File: src/rtl/exc_pkg.sv
// Shared types and constants for the exception sequencer.
// EXC_DIV0_EN enables the divide-by-zero vector decode.
package exc_pkg;

  typedef enum logic [2:0] {
    S_IDLE,
    S_FETCH,
    S_CAPTURE,
    S_JUMP,
    S_RET
  } state_t;

  localparam logic [1:0] CAUSE_OPC  = 2'd0;
  localparam logic [1:0] CAUSE_OVF  = 2'd1;
  localparam logic [1:0] CAUSE_DIV0 = 2'd2;
  localparam logic [1:0] CAUSE_NONE = 2'd3;

  localparam logic [31:0] VEC_OPC  = 32'd253;
  localparam logic [31:0] VEC_OVF  = 32'd254;
  localparam logic [31:0] VEC_DIV0 = 32'd255;

  localparam logic [2:0] PCSEL_PC4 = 3'b000;
  localparam logic [2:0] PCSEL_EPC = 3'b011;
  localparam logic [2:0] PCSEL_MEM = 3'b101;

  function automatic logic [31:0] vec_addr(
    input logic [1:0] cause
  );
    logic [31:0] a;
    a = 32'd0;
    case (cause)
      CAUSE_OPC:  a = VEC_OPC;
      CAUSE_OVF:  a = VEC_OVF;
`ifdef EXC_DIV0_EN
      CAUSE_DIV0: a = VEC_DIV0;
`endif
      default:    a = 32'd0;
    endcase
    return a;
  endfunction

endpackage

File: src/rtl/exc_lat_counter.sv
// Loadable down-counter timing the vector fetch.
// done is high once the count reaches zero.
module exc_lat_counter #(
  parameter int W = 2
) (
  input  logic         clk,
  input  logic         reset,
  input  logic         load,
  input  logic [W-1:0] load_val,
  input  logic         dec,
  output logic         done
);

  logic [W-1:0] cnt_d, cnt_q;

  always_comb begin
    cnt_d = cnt_q;
    if (load)
      cnt_d = load_val;
    else if (dec && cnt_q != '0)
      cnt_d = cnt_q - 1'b1;
  end

  always_ff @(posedge clk) begin
    if (reset) cnt_q <= '0;
    else       cnt_q <= cnt_d;
  end

  assign done = (cnt_q == '0);

endmodule

File: src/rtl/exc_ctrl.sv
// Exception sequencer: saves EPC, fetches the handler byte, drives the PC jump.
// Define EXC_DIV0_EN to also handle exc_div0 (cause 2, vector 255).
module exc_ctrl
  import exc_pkg::*;
#(
  parameter int MEM_LAT = 2
) (
  input  logic        clk,
  input  logic        reset,
  input  logic        exc_opcode,
  input  logic        exc_overflow,
  input  logic        exc_div0,
  input  logic        eret,
  input  logic [31:0] pc_in,
  input  logic [31:0] mem_data_in,
  output logic [31:0] mem_addr,
  output logic        mem_read,
  output logic [31:0] epc_out,
  output logic [31:0] exc_vector,
  output logic [2:0]  pc_sel,
  output logic        pc_write,
  output logic        exc_busy,
  output logic [1:0]  exc_cause
);

  localparam int CW = $clog2(MEM_LAT + 1);
  localparam logic [CW-1:0] LAT_LOAD = CW'(MEM_LAT - 1);

  state_t      state_d, state_q;
  logic [31:0] epc_d, epc_q;
  logic [31:0] vec_d, vec_q;
  logic [1:0]  cause_d, cause_q;
  logic [31:0] mem_addr_d, mem_addr_q;
  logic        mem_read_d, mem_read_q;
  logic [2:0]  pc_sel_d, pc_sel_q;
  logic        pc_write_d, pc_write_q;
  logic        busy_d, busy_q;
  logic [1:0]  new_cause;
  logic        exc_any;
  logic        cnt_load, cnt_dec, cnt_done;

`ifdef EXC_DIV0_EN
  logic unused_in;
  assign unused_in = ^mem_data_in[31:8];
`else
  logic unused_in;
  assign unused_in = ^{mem_data_in[31:8], exc_div0};
`endif

  always_comb begin
    new_cause = CAUSE_NONE;
    priority case (1'b1)
      exc_opcode:   new_cause = CAUSE_OPC;
      exc_overflow: new_cause = CAUSE_OVF;
`ifdef EXC_DIV0_EN
      exc_div0:     new_cause = CAUSE_DIV0;
`endif
      default:      new_cause = CAUSE_NONE;
    endcase
  end

  assign exc_any = (new_cause != CAUSE_NONE);

  exc_lat_counter #(
    .W(CW)
  ) u_cnt (
    .clk      (clk),
    .reset    (reset),
    .load     (cnt_load),
    .load_val (LAT_LOAD),
    .dec      (cnt_dec),
    .done     (cnt_done)
  );

  always_comb begin
    state_d  = state_q;
    epc_d    = epc_q;
    vec_d    = vec_q;
    cause_d  = cause_q;
    cnt_load = 1'b0;
    cnt_dec  = 1'b0;
    unique case (state_q)
      S_IDLE: begin
        if (exc_any) begin
          cause_d  = new_cause;
          epc_d    = pc_in - 32'd4;
          cnt_load = 1'b1;
          state_d  = S_FETCH;
        end else if (eret) begin
          state_d = S_RET;
        end
      end
      S_FETCH: begin
        if (cnt_done) state_d = S_CAPTURE;
        else          cnt_dec = 1'b1;
      end
      S_CAPTURE: begin
        vec_d   = {24'b0, mem_data_in[7:0]};
        state_d = S_JUMP;
      end
      S_JUMP:  state_d = S_IDLE;
      S_RET:   state_d = S_IDLE;
      default: state_d = S_IDLE;
    endcase
  end

  // Outputs are decoded from the next state so they register in step with it.
  always_comb begin
    mem_read_d = (state_d == S_FETCH);
    mem_addr_d = mem_read_d ? vec_addr(cause_d) : 32'd0;
    pc_write_d = (state_d == S_JUMP) || (state_d == S_RET);
    busy_d     = (state_d == S_FETCH) || (state_d == S_CAPTURE)
              || (state_d == S_JUMP);
    pc_sel_d   = PCSEL_PC4;
    unique case (state_d)
      S_JUMP:  pc_sel_d = PCSEL_MEM;
      S_RET:   pc_sel_d = PCSEL_EPC;
      default: pc_sel_d = PCSEL_PC4;
    endcase
  end

  always_ff @(posedge clk) begin
    if (reset) begin
      state_q    <= S_IDLE;
      epc_q      <= 32'd0;
      vec_q      <= 32'd0;
      cause_q    <= CAUSE_NONE;
      mem_addr_q <= 32'd0;
      mem_read_q <= 1'b0;
      pc_sel_q   <= PCSEL_PC4;
      pc_write_q <= 1'b0;
      busy_q     <= 1'b0;
    end else begin
      state_q    <= state_d;
      epc_q      <= epc_d;
      vec_q      <= vec_d;
      cause_q    <= cause_d;
      mem_addr_q <= mem_addr_d;
      mem_read_q <= mem_read_d;
      pc_sel_q   <= pc_sel_d;
      pc_write_q <= pc_write_d;
      busy_q     <= busy_d;
    end
  end

  assign mem_addr   = mem_addr_q;
  assign mem_read   = mem_read_q;
  assign epc_out    = epc_q;
  assign exc_vector = vec_q;
  assign pc_sel     = pc_sel_q;
  assign pc_write   = pc_write_q;
  assign exc_busy   = busy_q;
  assign exc_cause  = cause_q;

endmodule

File: config.mk
export PLATFORM = ihp-sg13g2
export DESIGN_NAME = exc_ctrl
export DESIGN_NICKNAME = d
export VERILOG_FILES = /design/src/rtl/exc_pkg.sv /design/src/rtl/exc_lat_counter.sv /design/src/rtl/exc_ctrl.sv
export SDC_FILE = /design/constraint.sdc
export NUM_CORES = 1
export LEC_CHECK = 0
export ABC_AREA = 1
export BUFFER_PORTS_ARGS = -buffer_cell sg13g2_buf_2
export CORE_MARGIN = 20
export CORE_UTILIZATION = 40
export CTS_BUF_LIST = sg13g2_buf_2 sg13g2_buf_4 sg13g2_buf_8
export CTS_CLUSTER_SIZE = 7
export DETAILED_ROUTE_END_ITERATION = 8
export PLACE_DENSITY = 0.76
export SLEW_MARGIN = 20
export SYNTH_ARGS = -nofsm -noshare
export SYNTH_HDL_FRONTEND = slang
export SYNTH_SLANG_ARGS = --single-unit
export TNS_END_PERCENT = 1
File: constraint.sdc
create_clock -name clk -period 2.9 [get_ports clk]
set_input_delay 0.725 -clock clk [delete_from_list [all_inputs] [get_ports clk]]
set_output_delay 0.725 -clock clk [all_outputs]
set_load 0.01 [all_outputs]
File: ihp-sg13g2_excerpts/config.mk
# Excerpt of ihp-sg13g2/config.mk
# A value set with ?= is a default, which the design's own settings replace.
export DONT_USE_CELLS += \
sg13g2_lgcp_1 \
sg13g2_sighold \
sg13g2_slgcp_1 \
sg13g2_dfrbp_2
export IO_PLACER_V ?= Metal2
export IO_PLACER_H ?= Metal3
export MIN_ROUTING_LAYER    ?= Metal2
export MAX_ROUTING_LAYER    ?= Metal5
File: ihp-sg13g2_excerpts/tech.lef
# Excerpt of ihp-sg13g2/lef/sg13g2_tech.lef
LAYER Metal2
  TYPE ROUTING ;
  DIRECTION VERTICAL ;
  PITCH 0.48 ;
  WIDTH 0.20 ;
END Metal2
LAYER Metal3
  TYPE ROUTING ;
  DIRECTION HORIZONTAL ;
  PITCH 0.42 ;
  WIDTH 0.20 ;
END Metal3
LAYER Metal4
  TYPE ROUTING ;
  DIRECTION VERTICAL ;
  PITCH 0.48 ;
  WIDTH 0.20 ;
END Metal4
LAYER Metal5
  TYPE ROUTING ;
  DIRECTION HORIZONTAL ;
  PITCH 0.42 ;
  WIDTH 0.20 ;
END Metal5
# Excerpt of ihp-sg13g2/lef/sg13g2_stdcell.lef
SITE CoreSite
  CLASS CORE ;
  SIZE 0.48 BY 3.78 ;
END CoreSite
File: ihp-sg13g2_excerpts/setRC.tcl
# Excerpt of ihp-sg13g2/setRC.tcl
# Resistance in kohm and capacitance in pF, per um of wire. Final timing uses extracted values instead.
set_layer_rc -layer Metal2 -resistance 2.53519E-03 -capacitance 1.69121E-04
set_layer_rc -layer Metal3 -resistance 1.54329E-03 -capacitance 1.82832E-04
set_layer_rc -layer Metal4 -resistance 6.31424E-04 -capacitance 1.66454E-04
set_layer_rc -layer Metal5 -resistance 6.84051E-04 -capacitance 8.57431E-05
set_wire_rc -signal -resistance 2.07259E-03 -capacitance 1.73072E-04
set_wire_rc -clock -resistance 2.48603E-03 -capacitance 1.44812E-04
File: ihp-sg13g2_excerpts/cells.lib
/* Parts of the Liberty data used for synthesis and timing (excerpt, values as in the source). It
   holds, for a selection of cell families, the type with the most total area after synthesis of the
   first run. It also covers part of the worst setup path after layout of the first run. Delay
   tables are given for some arcs of that path. Further tables are examples, with their first few
   index points only. Other cells, attributes and tables are omitted. */
/* ihp-sg13g2/lib/sg13g2_stdcell_typ_1p20V_25C.lib */
library (sg13g2_stdcell_typ_1p20V_25C) {
  delay_model : table_lookup;
  capacitive_load_unit (1,pf);
  leakage_power_unit : "1pW";
  time_unit : "1ns";
  voltage_unit : "1V";
  nom_temperature : 25;
  nom_voltage : 1.2;
  operating_conditions (sg13g2_stdcell_typ_1p20V_25C) {
    process : 1;
    temperature : 25;
    voltage : 1.2;
  }
  power_lut_template (POWER_7x7ds1) {
    variable_1 : input_transition_time;
    variable_2 : total_output_net_capacitance;
  }
  lu_table_template (TIMING_DELAY_7x7ds1) {
    variable_1 : input_net_transition;
    variable_2 : total_output_net_capacitance;
  }
  power_lut_template (passive_POWER_7x1ds1) {
    variable_1 : input_transition_time;
  }
  cell (sg13g2_a21oi_1) {
    area : 9.072;
    cell_leakage_power : 114.477;
    pin (Y) {
      direction : "output";
      function : "!((A1*A2)+B1)";
      internal_power () {
        related_pin : "B1";
        rise_power (POWER_7x7ds1) {
          index_1 ("0.0186, 0.0966, 0.174");
          index_2 ("0.001, 0.0234, 0.039");
          values ( \
            "0.00220478, 0.00264468, 0.0026041", \
            "0.00214634, 0.00240001, 0.00244723", \
            "0.00229774, 0.00232475, 0.00238325" \
          );
        }
      }
    }
    pin (A1) {
      direction : "input";
      capacitance : 0.00301392;
    }
    pin (A2) {
      direction : "input";
      capacitance : 0.00304949;
    }
    pin (B1) {
      direction : "input";
      capacitance : 0.00287829;
    }
  }
  cell (sg13g2_buf_1) {
    area : 7.2576;
    cell_leakage_power : 110.317;
    pin (X) {
      direction : "output";
      function : "A";
    }
    pin (A) {
      direction : "input";
      capacitance : 0.00226339;
    }
  }
  cell (sg13g2_buf_2) {
    area : 9.072;
    pin (X) {
      direction : "output";
      function : "A";
      timing () {
        related_pin : "A";
        timing_sense : positive_unate;
        timing_type : combinational;
        cell_fall (TIMING_DELAY_7x7ds1) {
          index_1 ("0.0186, 0.0966, 0.174, 0.3294, 0.6408, 1.263, 2.5074");
          index_2 ("0.001, 0.0468, 0.078, 0.1296, 0.216, 0.36, 0.6");
          values ( \
            "0.0610477, 0.122568, 0.157706, 0.215185, 0.311077, 0.470558, 0.736255", \
            "0.0973287, 0.160149, 0.195372, 0.252816, 0.348678, 0.508213, 0.773823", \
            "0.121182, 0.185907, 0.221283, 0.278717, 0.374545, 0.533945, 0.799671", \
            "0.154834, 0.224317, 0.259635, 0.317004, 0.4127, 0.572011, 0.837483", \
            "0.200369, 0.278554, 0.314848, 0.371552, 0.466412, 0.625818, 0.890958", \
            "0.25536, 0.348347, 0.386094, 0.442896, 0.537948, 0.696205, 0.961124", \
            "0.323575, 0.436744, 0.478766, 0.539276, 0.635419, 0.794093, 1.05872" \
          );
        }
      }
    }
    pin (A) {
      direction : "input";
      capacitance : 0.00261926;
    }
  }
  cell (sg13g2_dfrbpq_1) {
    area : 48.9888;
    cell_leakage_power : 510.516;
    pin (Q) {
      direction : "output";
      function : "IQ";
    }
    pin (CLK) {
      direction : "input";
      capacitance : 0.00276968;
      internal_power () {
        rise_power (passive_POWER_7x1ds1) {
          index_1 ("0.0186, 0.0966, 0.174");
          values ( \
            "0.0110468, 0.0106605, 0.0106869" \
          );
        }
      }
    }
    pin (D) {
      direction : "input";
      capacitance : 0.00141962;
    }
    pin (RESET_B) {
      direction : "input";
      capacitance : 0.00508666;
    }
    ff (IQ,IQN) {
      clear : "RESET_B'";
      clocked_on : "CLK";
      next_state : "D";
    }
  }
  cell (sg13g2_nand4_1) {
    area : 10.8864;
    pin (Y) {
      direction : "output";
      function : "!(A*B*C*D)";
      timing () {
        related_pin : "A";
        timing_sense : negative_unate;
        timing_type : combinational;
        cell_fall (TIMING_DELAY_7x7ds1) {
          index_1 ("0.0186, 0.0966, 0.174, 0.3294, 0.6408, 1.263, 2.5074");
          index_2 ("0.001, 0.0234, 0.039, 0.0648, 0.108, 0.18, 0.3");
          values ( \
            "0.0571422, 0.23621, 0.358715, 0.560983, 0.899797, 1.46363, 2.40448", \
            "0.0832838, 0.269501, 0.392465, 0.595222, 0.934148, 1.49842, 2.43911", \
            "0.101703, 0.302745, 0.426483, 0.629321, 0.968394, 1.53301, 2.47339", \
            "0.128065, 0.362824, 0.492718, 0.69756, 1.03638, 1.60097, 2.54196", \
            "0.166688, 0.458366, 0.607765, 0.829731, 1.17673, 1.74079, 2.68016", \
            "0.222943, 0.598115, 0.783269, 1.04512, 1.43144, 2.02012, 2.9652", \
            "0.306275, 0.798252, 1.03454, 1.36326, 1.83016, 2.50546, 3.51282" \
          );
        }
      }
    }
    pin (A) {
      direction : "input";
      capacitance : 0.00287103;
    }
    pin (B) {
      direction : "input";
      capacitance : 0.00301034;
    }
    pin (C) {
      direction : "input";
      capacitance : 0.00302907;
    }
    pin (D) {
      direction : "input";
      capacitance : 0.00299934;
    }
  }
  cell (sg13g2_nor2b_1) {
    area : 9.072;
    pin (Y) {
      direction : "output";
      function : "!(A+!B_N)";
      timing () {
        related_pin : "A";
        timing_sense : negative_unate;
        timing_type : combinational;
        cell_fall (TIMING_DELAY_7x7ds1) {
          index_1 ("0.0186, 0.0966, 0.174, 0.3294, 0.6408, 1.263, 2.5074");
          index_2 ("0.001, 0.0234, 0.039, 0.0648, 0.108, 0.18, 0.3");
          values ( \
            "0.0218649, 0.0737125, 0.108211, 0.165156, 0.260477, 0.419347, 0.684112", \
            "0.0430792, 0.119788, 0.157283, 0.215415, 0.310776, 0.469645, 0.734273", \
            "0.0544813, 0.15415, 0.198173, 0.261727, 0.359744, 0.518857, 0.783385", \
            "0.0687593, 0.205549, 0.262289, 0.339516, 0.449647, 0.615229, 0.880707", \
            "0.0872191, 0.280762, 0.358065, 0.460062, 0.597672, 0.79008, 1.07372", \
            "0.108967, 0.384378, 0.495463, 0.635317, 0.822715, 1.06855, 1.40809", \
            "0.130693, 0.515384, 0.677396, 0.882971, 1.1426, 1.48354, 1.92662" \
          );
        }
      }
    }
    pin (A) {
      direction : "input";
      capacitance : 0.00292348;
    }
    pin (B_N) {
      direction : "input";
      capacitance : 0.00226593;
    }
  }
  cell (sg13g2_o21ai_1) {
    area : 9.072;
    cell_leakage_power : 126.64;
    pin (Y) {
      direction : "output";
      function : "!((A1+A2)*B1)";
    }
    pin (A1) {
      direction : "input";
      capacitance : 0.00337155;
    }
    pin (A2) {
      direction : "input";
      capacitance : 0.0033406;
    }
    pin (B1) {
      direction : "input";
      capacitance : 0.00320963;
    }
  }
}
# After elaboration in Yosys (flattened, before gate mapping)
# Index checks and enable logic that the tools add are counted.
# Widths: inputs -> output; s select.
# totals
ff_bits,85
in_bits,70
output_inout_bits,104
# classes
addsub,2
n_eq_ne,8
mux,16
bitwise_logic,1
reduce_logical,12
# ops
cell,n
$sub 32x3->32 const B,1
$pmux 8 s2,1
$eq 3x2->1 const B,3
$mux 3,3
$pmux 3 s3,1
$mux 2,4
$eq 3x1->1 const B,2
$mux 1,6
$pmux 3 s2,1
$logic_not 2->1,2
$reduce_bool 2->1,2
$reduce_or 2->1,2
$eq 3x3->1 const B,1
$logic_not 3->1,1
$logic_or 1x1->1,3
$eq 2x1->1 const B,1
$ne 2x2->1 const B,1
$reduce_and 2->1,1
$sub 2x1->2 const B,1
$logic_and 1x1->1,1
$not 1->1,1

# Longest topological paths before layout
# Gate-level depths: netlist of the first run.
# depth
depth_word,8
ltp_mapped,11
depth_no_buf,11

# Cells and area by module
# Synthesis of the first run repeated with hierarchy kept, for this count alone.
# hier_totals
cells_unflattened,350
hier_area_um2,5216.4
# modules_own_cells
module,n_inst,cells_per_inst,area_each_um2,seq_area_each_um2
exc_ctrl,1,334,5009.5,2645.4
exc_lat_counter,1,16,206.8,98.0

# Least setup slack after synthesis of the first run
# No wires, ideal clock.
# synth_path
path_kind,input-to-reg
from,input port pc_in[3]
to,"register epc_q[28], in the netlist epc_out[28]"
setup_ns,0.120
t_arrival_ns,2.173
t_required_ns,2.780
slack_ns,0.607
cell_stages,11
cell_sequence,nor2_2 > nand4_1 > nor3_2 > nand4_1 > nor3_2 > nand3_1 > nor3_2 > nand3_1 > nand2_1 > nor2b_1 > nor2b_1
# synth_between
elab_chain_len,1
# synth_lines
item,line_no,source
start: declaration,exc_ctrl.sv:14,"input logic [31:0] pc_in,"
$sub 32x3->32,exc_ctrl.sv:86,epc_d = pc_in - 32'd4;
end signal: assignment,exc_ctrl.sv:135,epc_q <= epc_d;
end: declaration,exc_ctrl.sv:30,"logic [31:0] epc_d, epc_q;"
# Every way passes these cells.
# A chain may end at the register's enable or synchronous reset.

# Worst setup path after layout of the first run
# Ends and elaborated chain as after synthesis.

# The excerpt's cells in the synthesized netlist of the first run
# synth_cells_by_type
cell,n,total_area_um2
dfrbpq_1,56,2743.4
a21oi_1,52,471.7
buf_1,65,471.7
o21ai_1,46,417.3
nor2b_1,5,45.4
nand4_1,2,21.8
buf_2,1,9.1
types not in the excerpt (18),119,970.7
all cells,346,5151.0

# Slew, load and delay along the final worst setup path of the first run
# With extracted wires. A load is pins plus wire; the timer also models wire resistance, so a delay can differ from the table's value at that load.
# layout_path_start
path_kind,input-to-reg
port_arrival_ns,0.7250
# layout_path_arcs
cell,arc,edges,input_wire_delay_ns,input_transition_ns,output_load_pF,arc_delay_ns,t_out_ns
buf_2,A to X,fall to fall,0.0000,0.0001,0.0138,0.0694,0.7945
nor2_2,A to Y,fall to rise,0.0002,0.0326,0.0130,0.0800,0.8747
nand4_1,A to Y,rise to fall,0.0001,0.0712,0.0210,0.2391,1.1138
nor3_2,C to Y,fall to rise,0.0002,0.2569,0.0106,0.1469,1.2610
nand4_1,A to Y,rise to fall,0.0002,0.1304,0.0132,0.1962,1.4573
nor3_2,C to Y,fall to rise,0.0002,0.1833,0.0214,0.1880,1.6455
nand3_1,A to Y,rise to fall,0.0002,0.1797,0.0176,0.2108,1.8565
nor3_2,C to Y,fall to rise,0.0002,0.1846,0.0090,0.1257,1.9823
buf_1,A to X,rise to rise,0.0001,0.1124,0.0332,0.1806,2.1630
nand3_1,A to Y,rise to fall,0.0009,0.1411,0.0082,0.1298,2.2936
nand2_1,A to Y,fall to rise,0.0001,0.1052,0.0041,0.0570,2.3507
nor2b_1,A to Y,rise to fall,0.0000,0.0484,0.0049,0.0406,2.3913
nor2b_1,A to Y,fall to rise,0.0000,0.0290,0.0025,0.0471,2.4385
# layout_capture
t_arrival_ns,2.4385
t_required_ns,3.0052
slack_ns,0.5667

==> impl_metrics.env, run 1 <==
export IMPL_hp_class="register to register"
export IMPL_dp_cells=502
export IMPL_grt_usage_pct=6.48
export IMPL_synth_warning_count=1
export IMPL_die_area_mm2=0.0236
export IMPL_worstPathArrival_ns=2.44
export IMPL_postRouteAntennaNets=0
export IMPL_clock_sinks=56
export IMPL_clkLatencyLatePin_ns=0.23
export IMPL_tightest_slew_ns=0.257
export IMPL_initial_core_util_pct=41.5
export IMPL_core_mm2=0.0124
export IMPL_power_mw=1.86
export IMPL_final_area_mm2=0.00659
export IMPL_final_hold_viol_count=0
export IMPL_wl_metal2_um=6130
export IMPL_vias=2455
export IMPL_wirelength_um=11400
export IMPL_first_iter_violations=112
export IMPL_ctsHoldBuffers=0
export IMPL_wl_per_cell_um=22.3
export IMPL_pin_count=174
export IMPL_synth_cell_types=25
export IMPL_gp_congestion=0.565
export IMPL_antenna_found_initial=0
export IMPL_dr_pass1_iters=5
export IMPL_fillers=750
export IMPL_cts_buffers_inserted=9
export IMPL_period_share_pct=80.5
export IMPL_cts_tree="done"
export IMPL_well_tap_count=0
export IMPL_min_period_ns=2.33
export IMPL_synth_seq_area_share_pct=53.3
export IMPL_synth_seq_cells=56
export IMPL_overflow=0
export IMPL_hpwl_um=9740
export IMPL_finalMaxSlewViolations=0
export IMPL_setup_viol=0
export IMPL_cp_required_ns=3.01
export IMPL_cts_resized=0
export IMPL_io_buffers=100
export IMPL_antenna_diode_count=0
export IMPL_synth_cells=346
export IMPL_clkTransAtPathRegs_ns=0.05
export IMPL_max_cap_violations=0
export IMPL_cts_buffer_depth=2
export IMPL_top_layer_used="Metal4"
export IMPL_chipWidth_um=153
export IMPL_final_cells=511
export IMPL_multiInputGateArea_mm2=0.00173
export IMPL_grt_pass1_wl_um=17100
export IMPL_ff_latch_area_mm2=0.00274
export IMPL_syn_to_final_growth_pct=28.0
export IMPL_dr_wl_metal3_um=5110
export IMPL_path_max_fanout=8
export IMPL_metal4_wirelength_um=129
export IMPL_grt_max_degree=9
export IMPL_cts_setup_buffers=0
export IMPL_htreeDepth=3
export IMPL_skew_ns=0.00732
export IMPL_placed_area_mm2=0.00646
export IMPL_cts_root_buffer="buf_4"
export IMPL_final_setup_tns_ns=0
export IMPL_critPathKind="input port to register"
export IMPL_worst_setup_path_end_kind="register"
export IMPL_power_leakage_nw=388
export IMPL_final_net_count=583
export IMPL_placementRows=29
export IMPL_p_per_area_mw_per_mm2=282
export IMPL_slew_headroom_pct=89.8
export IMPL_rsz0062_at_grt="no"
export IMPL_max_freq_mhz=429
export IMPL_drv_fanout=0
export IMPL_die_y_um=153
export IMPL_layout_drive_gt1_share_pct=22.1
export IMPL_synth_flop_cell="dfrbpq_1"
export IMPL_viasPerCell=4.80
export IMPL_grt_pass1_vias=2563
export IMPL_drc=0
export IMPL_syn_cell_area_mm2=0.00515
export IMPL_outcome="finished, final reports clean"
export IMPL_peakVddDrop_uv=4330
export IMPL_syn_avg_cell_area_um2=14.9
export IMPL_start_kind="input port"
## layer usage
layer   global-route usage, %  up-vias
Metal5                      0        -
Metal3                   10.5       34
Metal4                      0        0
Metal2                   16.1     1070
Metal1                      -     1351
## logic make-up (layout without fill, tap and decap cells)
logic type,after synthesis,in the layout,synth area share [%]
xor gates and xnor gates,13,13,3.66
buffers and inverters,100,163,12.9
AOI/OAI and AO/OA,100,100,17.7
and+or+nand+nor,75,75,12.2
other,2,104,0.282
DFF,56,56,53.3
## metrics by stage
stage | util [%] | setup WS [ns] | hold slack [ns]
after detailed placement | 52.0 | 0.327 | 0.279
after CTS | 53.1 | 0.572 | 0.294
after floorplan | - | 0.607 | 0.259
after global placement | 52.0 | 0.372 | 0.270
final | 53.1 | 0.567 | 0.292
after global routing | 53.1 | 0.337 | 0.313
## registers in the layout, indices dropped and copies added, names as in the netlist
signal,flops
exc_cause,2
mem_read,1
mem_addr,3
exc_busy,1
exc_vector,8
epc_out,32
state_q,3
pc_sel,3
u_cnt.cnt_q,2
pc_write,1
## report_power, final
group	internal (mW)	switching, mW	total (mW)
clock network	0.115	0.157	0.272
logic	0.139	0.216	0.355
registers	1.19	0.0372	1.23
## layout by cell type, fill, tap and decap left out, types with 2 or more instances in the layout
| cell type | Yosys | final |
|---|---|---|
| nand2b_1 | 2 | 2 |
| nor2b_1 | 5 | 5 |
| nor2_1 | 31 | 31 |
| nand3_1 | 5 | 5 |
| dfrbpq_1 | 56 | 56 |
| tiehi | 1 | 56 |
| a21oi_1 | 52 | 52 |
| nand4_1 | 2 | 2 |
| inv_1 | 34 | 34 |
| o21ai_1 | 46 | 46 |
| buf_2 | 1 | 100 |
| buf_1 | 65 | 20 |
| xnor2_1 | 9 | 9 |
| xor2_1 | 4 | 4 |
| nand2_1 | 18 | 18 |
| tielo | 1 | 48 |
| buf_4 | 0 | 9 |
| nor3_1 | 4 | 4 |
| nor3_2 | 3 | 3 |
## area by class of cell
type	count	area share [%]
Sequential cell	56	41.6
Clock buffer	9	1.98
Multi-Input combinational cell	188	26.2
Timing Repair Buffer	120	16.0
Inverter	34	2.81
Tie cell	104	11.4
## critical path, stage by stage
cell and delay (ns):
buf_2 0.07, nor2_2 0.08, nand4_1 0.24, nor3_2 0.15, nand4_1 0.20, nor3_2 0.19
nand3_1 0.21, nor3_2 0.13, buf_1 0.18, nand3_1 0.13, nand2_1 0.06, nor2b_1 0.04
nor2b_1 0.05
## worst paths after layout
path / from / endpoint / slack [ns] / cells past startpoint
max reg2reg: state_q[0] / epc_out[19] / 1.48 / 8
min reg2reg: exc_vector[7] / exc_vector[7] / 0.29 / 2
min: exc_vector[7] / exc_vector[7] / 0.29 / 2
max: pc_in[3] / epc_out[28] / 0.57 / 13
## synthesized netlist by cell type, types with 3 or more instances
master	n	area share [%]
a21oi_1	52	9.2
o21ai_1	46	8.1
nor3_1	4	0.70
xor2_1	4	1.1
nand2_1	18	2.5
inv_1	34	3.6
nor2_1	31	4.4
nor2b_1	5	0.88
dfrbpq_1	56	53
buf_1	65	9.2
xnor2_1	9	2.5
nor3_2	3	0.95
nand3_1	5	0.88
(Power assumes the default switching activity.)
==> run 2, diff against run 1 <==
- ABC_AREA: 1 -> 0
- PLACE_DENSITY: 0.76 -> 0.78
- clock period: 2.9 -> 2 ns (I/O delays scaled with it)
==> run 2 against run 1 <==
Net effect: clock power is 46% higher; critical path depth is 5 lower; wire length is 9.3% higher; die area is 3.7% higher; hold slack better by 0.012 ns; highest routed layer unchanged; cell area is 4.7% higher; via count is 4.8% higher; sequential power is 50% higher; clock skew is 0.0022 ns lower; cell count is 1.6% higher.
==> impl_metrics.env, run 2 <==
export IMPL_outcome="finished, final reports clean"
export IMPL_min_period_ns=1.58
export IMPL_clockPowerShare_pct=13.7
export IMPL_syn_to_final_growth_pct=27.7
export IMPL_chipWidth_um=156
export IMPL_critPathKind="register to register"
export IMPL_io_buffers=100
export IMPL_period_share_pct=79.1
export IMPL_clock_sinks=56
export IMPL_overflow=0
export IMPL_p_sw_mw=0.672
export IMPL_fillers=758
export IMPL_fin_ws_ns=0.418
export IMPL_die_y_um=156
export IMPL_max_cap_violations=0
export IMPL_yosysTopAreaCell="dfrbpq_1"
export IMPL_dp_cells=510
export IMPL_hold_depth=2
export IMPL_final_net_count=591
export IMPL_synth_warning_count=1
export IMPL_clkLatencyLatePin_ns=0.23
export IMPL_dr_pass1_iters=4
export IMPL_p_per_area_mw_per_mm2=418
export IMPL_die_area_mm2=0.0244
export IMPL_crit_top_cell="buf_1"
export IMPL_vias=2572
export IMPL_placed_area_mm2=0.00677
export IMPL_synth_most_common_cell="buf_1"
export IMPL_drv_fanout=0
export IMPL_cts_setup_buffers=0
export IMPL_clkTransAtPathRegs_ns=0.05
export IMPL_internal_power_mw=2.21
export IMPL_grt_pass1_vias=2675
export IMPL_cp_required_ns=2.12
export IMPL_final_setup_tns_ns=0
export IMPL_core_mm2=0.0131
export IMPL_power_leakage_nw=417
export IMPL_syn_avg_cell_area_um2=15.5
export IMPL_antenna_diode_count=0
export IMPL_grt_max_degree=9
export IMPL_synth_top_cell_area_share_pct=50.7
export IMPL_layout_commonest_cell="buf_2"
export IMPL_r2r_end="epc_out[17]"
export IMPL_ctsHoldBuffers=0
export IMPL_htreeDepth=3
export IMPL_gp_congestion=0.544
export IMPL_drc=0
export IMPL_pin_count=174
export IMPL_worstPathCellList="nor3_1 -> nor2b_1 -> buf_8 -> buf_2 -> buf_1 -> buf_1 -> o21ai_1 -> a21oi_1"
export IMPL_skew_ns=0.00509
export IMPL_r2r_slack_ns=0.42
export IMPL_synth_cell_types=29
export IMPL_cts_buffer_depth=2
export IMPL_dp_slack_ns=0.320
export IMPL_critPathMaxStageDelay_ns=0.37
export IMPL_setup_viol=0
export IMPL_final_cell_mix="buf_2, dfrbpq_1, tiehi"
export IMPL_synth_cells=348
export IMPL_start_kind="register"
export IMPL_wirelength_um=12400
export IMPL_antenna_found_initial=0
export IMPL_wl_per_cell_um=24.0
export IMPL_final_util_pct=52.6
export IMPL_synth_flop_cell="dfrbpq_1"
export IMPL_tightest_slew_ns=0.449
export IMPL_grt_pass1_wl_um=18300
export IMPL_largest_reg_flops=32
export IMPL_cts_tree="done"
export IMPL_layout_drive_gt1_share_pct=22.5
export IMPL_grt_usage_pct=6.87
export IMPL_path_max_fanout=8
export IMPL_synth_seq_area_share_pct=50.7
export IMPL_synth_seq_cells=56
export IMPL_peakVddDrop_uv=11500
export IMPL_finalMaxSlewViolations=0
export IMPL_seqPwrFrac_pct=63.9
export IMPL_rsz0062_at_grt="no"
export IMPL_final_hold_viol_count=0
export IMPL_cpMaxStageDelayCell="nor2b_1"
export IMPL_combPwrFrac_pct=22.4
export IMPL_well_tap_count=0
export IMPL_cts_resized=0
export IMPL_worstHoldStart="exc_vector[6]"
export IMPL_first_iter_violations=80
export IMPL_hpwl_um=10600
export IMPL_reg2reg_from="state_q[1]"
export IMPL_syn_cell_area_mm2=0.00541
export IMPL_yosys_top_cells_count="buf_1, dfrbpq_1, a21oi_1"
export IMPL_worst_setup_path_end_kind="register"
export IMPL_initial_core_util_pct=41.2
export IMPL_max_freq_mhz=632
export IMPL_postRouteAntennaNets=0
export IMPL_swShare_pct=23.3
export IMPL_viasPerCell=4.96
export IMPL_cts_root_buffer="buf_4"
export IMPL_placementRows=30
export IMPL_synth_area_leaders="dfrbpq_1, buf_1, a21oi_1"
export IMPL_min_to="exc_vector[6]"
export IMPL_hp_class="register to register"
export IMPL_r2r_cells=8
export IMPL_slew_headroom_pct=82.1
export IMPL_final_cells=519
export IMPL_cts_buffers_inserted=9
export IMPL_worstPathArrival_ns=1.70
export IMPL_final_area_mm2=0.00691
run 2: cell types whose count changed after synthesis, sizes merged, moves of 3 or more:
cell,change
a21oi,-7
and2,+4
buf,+3
inv,-27
nand2,+6
nand2b,+4
nand4,+6
nor2,-7
nor3,+9
nor4,+11
o21ai,-14
xnor2,+5
xor2,+3
run 2: layout make-up:
cell class	count	area (µm²)	share of cell area (%)
clock buffers	9	131	1.89
inverters	7	38.1	0.552
multi-input cells	214	2100	30.5
flip-flops and latches	56	2740	39.7
tie cells	104	755	10.9
repair buffers	129	1140	16.4
run 2: layer usage:
metal | track usage [%] | wire [µm] | part of all wire (%)
Metal5 | 0 | 0 | 0
Metal4 | 0 | 202 | 1.6
Metal3 | 10.7 | 5480 | 44
Metal2 | 17.6 | 6750 | 54
run 2: logic make-up after synthesis:
logic type | count (synthesis) | share of synthesized area, %
flops | 56 | 50.7
simple gates | 113 | 19.5
buf+inv | 76 | 10.1
compound gates | 79 | 13.4
xor+xnor | 21 | 5.64
mux | 1 | 0.336
other cells | 2 | 0.268
run 2: worst max path at each step:
| stage | start | end | depth (start not counted) |
|---|---|---|---|
| finish | state_q[1] | epc_out[17] | 8 |
| global route | state_q[1] | epc_out[17] | 8 |
| CTS | state_q[1] | epc_out[17] | 8 |
| detailed placement | pc_in[2] | epc_out[17] | 7 |
| global placement | pc_in[2] | epc_out[17] | 7 |
| floorplan | pc_in[3] | epc_out[17] | 5 |
run 2: critical path, delay by kind of cell (launching register included):
family	cells	cell delay, ns
compound gates	2	0.13
buf+inv	4	0.49
flops	1	0.22
simple gates	2	0.64
run 2: per-stage QoR:
step           power [mW]  hold WS (ns)
2_1_floorplan        2.21         0.283
3_3_place_gp         2.49         0.285
3_5_place_dp         2.51         0.290
4_1_cts              2.91         0.305
5_1_grt              3.03         0.318
6_report             2.88         0.304
run 2: power by group through the flow:
stage          logic (mW)  clock network [mW]  registers (mW)
6_report            0.645               0.396            1.84
5_1_grt             0.722               0.447            1.86
4_1_cts             0.650               0.410            1.85
3_5_place_dp        0.646                   0            1.87
3_3_place_gp        0.632                   0            1.86
2_1_floorplan       0.313                   0            1.89
==> run 3, diff against run 2 <==
- clock period: 2 -> 1.3 ns (I/O delays scaled with it)
==> run 3 against run 2 <==
Net effect: register-to-register slack worse by 0.27 ns; core utilization up 2.4 points; highest routed layer unchanged; critical path type is now input port to register; global-route usage up 0.29 points; hold slack worse by 0.039 ns; count of clock-buffer cells in the layout unchanged; critical path depth down 1.
==> impl_metrics.env, run 3 (synthesis results as in run 2) <==
export IMPL_drc=0
export IMPL_cts_tree="done"
export IMPL_power_leakage_nw=400
export IMPL_peakVddDrop_uv=14200
export IMPL_htreeDepth=3
export IMPL_final_setup_tns_ns=0
export IMPL_viasPerCell=5.01
export IMPL_cts_setup_buffers=0
export IMPL_clkLatencyLatePin_ns=0.23
export IMPL_first_iter_violations=123
export IMPL_r2r_cells=7
export IMPL_gp_congestion=0.544
export IMPL_grt_pass1_vias=2892
export IMPL_die_y_um=156
export IMPL_layout_commonest_cell="buf_2"
export IMPL_hp_class="input port to register"
export IMPL_multiInputGateArea_mm2=0.00211
export IMPL_die_area_mm2=0.0244
export IMPL_layout_drive_gt1_share_pct=22.2
export IMPL_outcome="finished, final reports clean"
export IMPL_finalMaxSlewViolations=0
export IMPL_pin_count=174
export IMPL_largest_reg_flops=32
export IMPL_grt_usage_pct=7.16
export IMPL_wirelength_um=13100
export IMPL_grt_pass1_wl_um=19300
export IMPL_cts_root_buffer="buf_4"
export IMPL_final_util_pct=55.0
export IMPL_p_per_area_mw_per_mm2=623
export IMPL_period_share_pct=91.6
export IMPL_vias=2780
export IMPL_hpwl_um=11100
export IMPL_final_net_count=627
export IMPL_placementRows=30
export IMPL_final_hold_viol_count=0
export IMPL_cts_buffer_depth=2
export IMPL_core_mm2=0.0131
export IMPL_tightest_slew_ns=0.192
export IMPL_io_buffers=100
export IMPL_clkTransAtPathRegs_ns=0.05
export IMPL_slew_headroom_pct=92.3
export IMPL_hold_depth=3
export IMPL_antenna_found_initial=0
export IMPL_antenna_diode_count=0
export IMPL_setup_viol=0
export IMPL_max_cap_violations=0
export IMPL_start_kind="input port"
export IMPL_critPathKind="input port to register"
export IMPL_postRouteAntennaNets=0
export IMPL_cts_buffers_inserted=9
export IMPL_final_cell_mix="buf_2, buf_1, dfrbpq_1, tiehi, tielo"
export IMPL_cp_required_ns=1.41
export IMPL_fin_ws_ns=0.109
export IMPL_max_freq_mhz=840
export IMPL_initial_core_util_pct=41.2
export IMPL_rsz0062_at_grt="no"
export IMPL_drv_fanout=0
export IMPL_worstPathArrival_ns=1.30
export IMPL_ff_latch_area_mm2=0.00274
export IMPL_syn_to_final_growth_pct=33.4
export IMPL_skew_ns=0.00589
export IMPL_dp_slack_ns=-0.128
export IMPL_overflow=0
export IMPL_min_period_ns=1.19
export IMPL_wl_per_cell_um=23.6
export IMPL_grt_max_degree=9
export IMPL_power_mw=4.49
export IMPL_fin_hold_ws_ns=0.266
export IMPL_clock_sinks=56
export IMPL_path_max_fanout=4
export IMPL_dr_pass1_iters=4
export IMPL_chipWidth_um=156
export IMPL_fillers=759
export IMPL_well_tap_count=0
export IMPL_worst_setup_path_end_kind="register"
export IMPL_ctsHoldBuffers=0
## run 3: per-stage QoR
stage,cell area [µm²],std cells
after global placement,7080,546
after detailed placement,7080,546
final,7210,555
after floorplan,6150,450
after global routing,7210,555
after CTS,7210,555
## run 3: area by class of cell
cell class / count / share of cell area [%]
clock buffer: 9 / 1.81
inverter: 7 / 0.528
multi-input combinational: 214 / 29.3
sequential: 56 / 38.0
tie: 104 / 10.5
timing repair buffer: 165 / 19.9
## run 3: final timing paths
kind                  startpoint             to  slack (ns)
setup / recovery        pc_in[3]    epc_out[11]        0.11
hold / removal    mem_data_in[2]  exc_vector[2]        0.27
setup reg to reg      state_q[1]    epc_out[24]        0.15
hold reg to reg    exc_vector[4]  exc_vector[4]        0.30
## run 3: critical path, stage by stage
cell and delay (ns):
buf_2 0.07, buf_1 0.09, or4_2 0.27, nor4_1 0.18
nor2b_1 0.18, xnor2_1 0.11, a21oi_1 0.08
## run 3: metal layers
| metal | track usage [%] | share of wire, % | wire [µm] |
|---|---|---|---|
| Metal2 | 18.2 | 54 | 7130 |
| Metal3 | 11.3 | 43 | 5630 |
| Metal4 | 0 | 2.6 | 340 |
| Metal5 | 0 | 0 | 0 |
## run 3: power by group
group          switching (mW)  internal (mW)
registers               0.106           2.73
logic                   0.593          0.440
clock network           0.365          0.256
total                    1.06           3.43
## run 3: what timing repair did
| item | in CTS | in global routing |
|---|---|---|
| setup endpoints to repair | 0 | 1 |
| endpoints found under the hold margin | 0 | 0 |
| resized for setup | 0 | 1 |
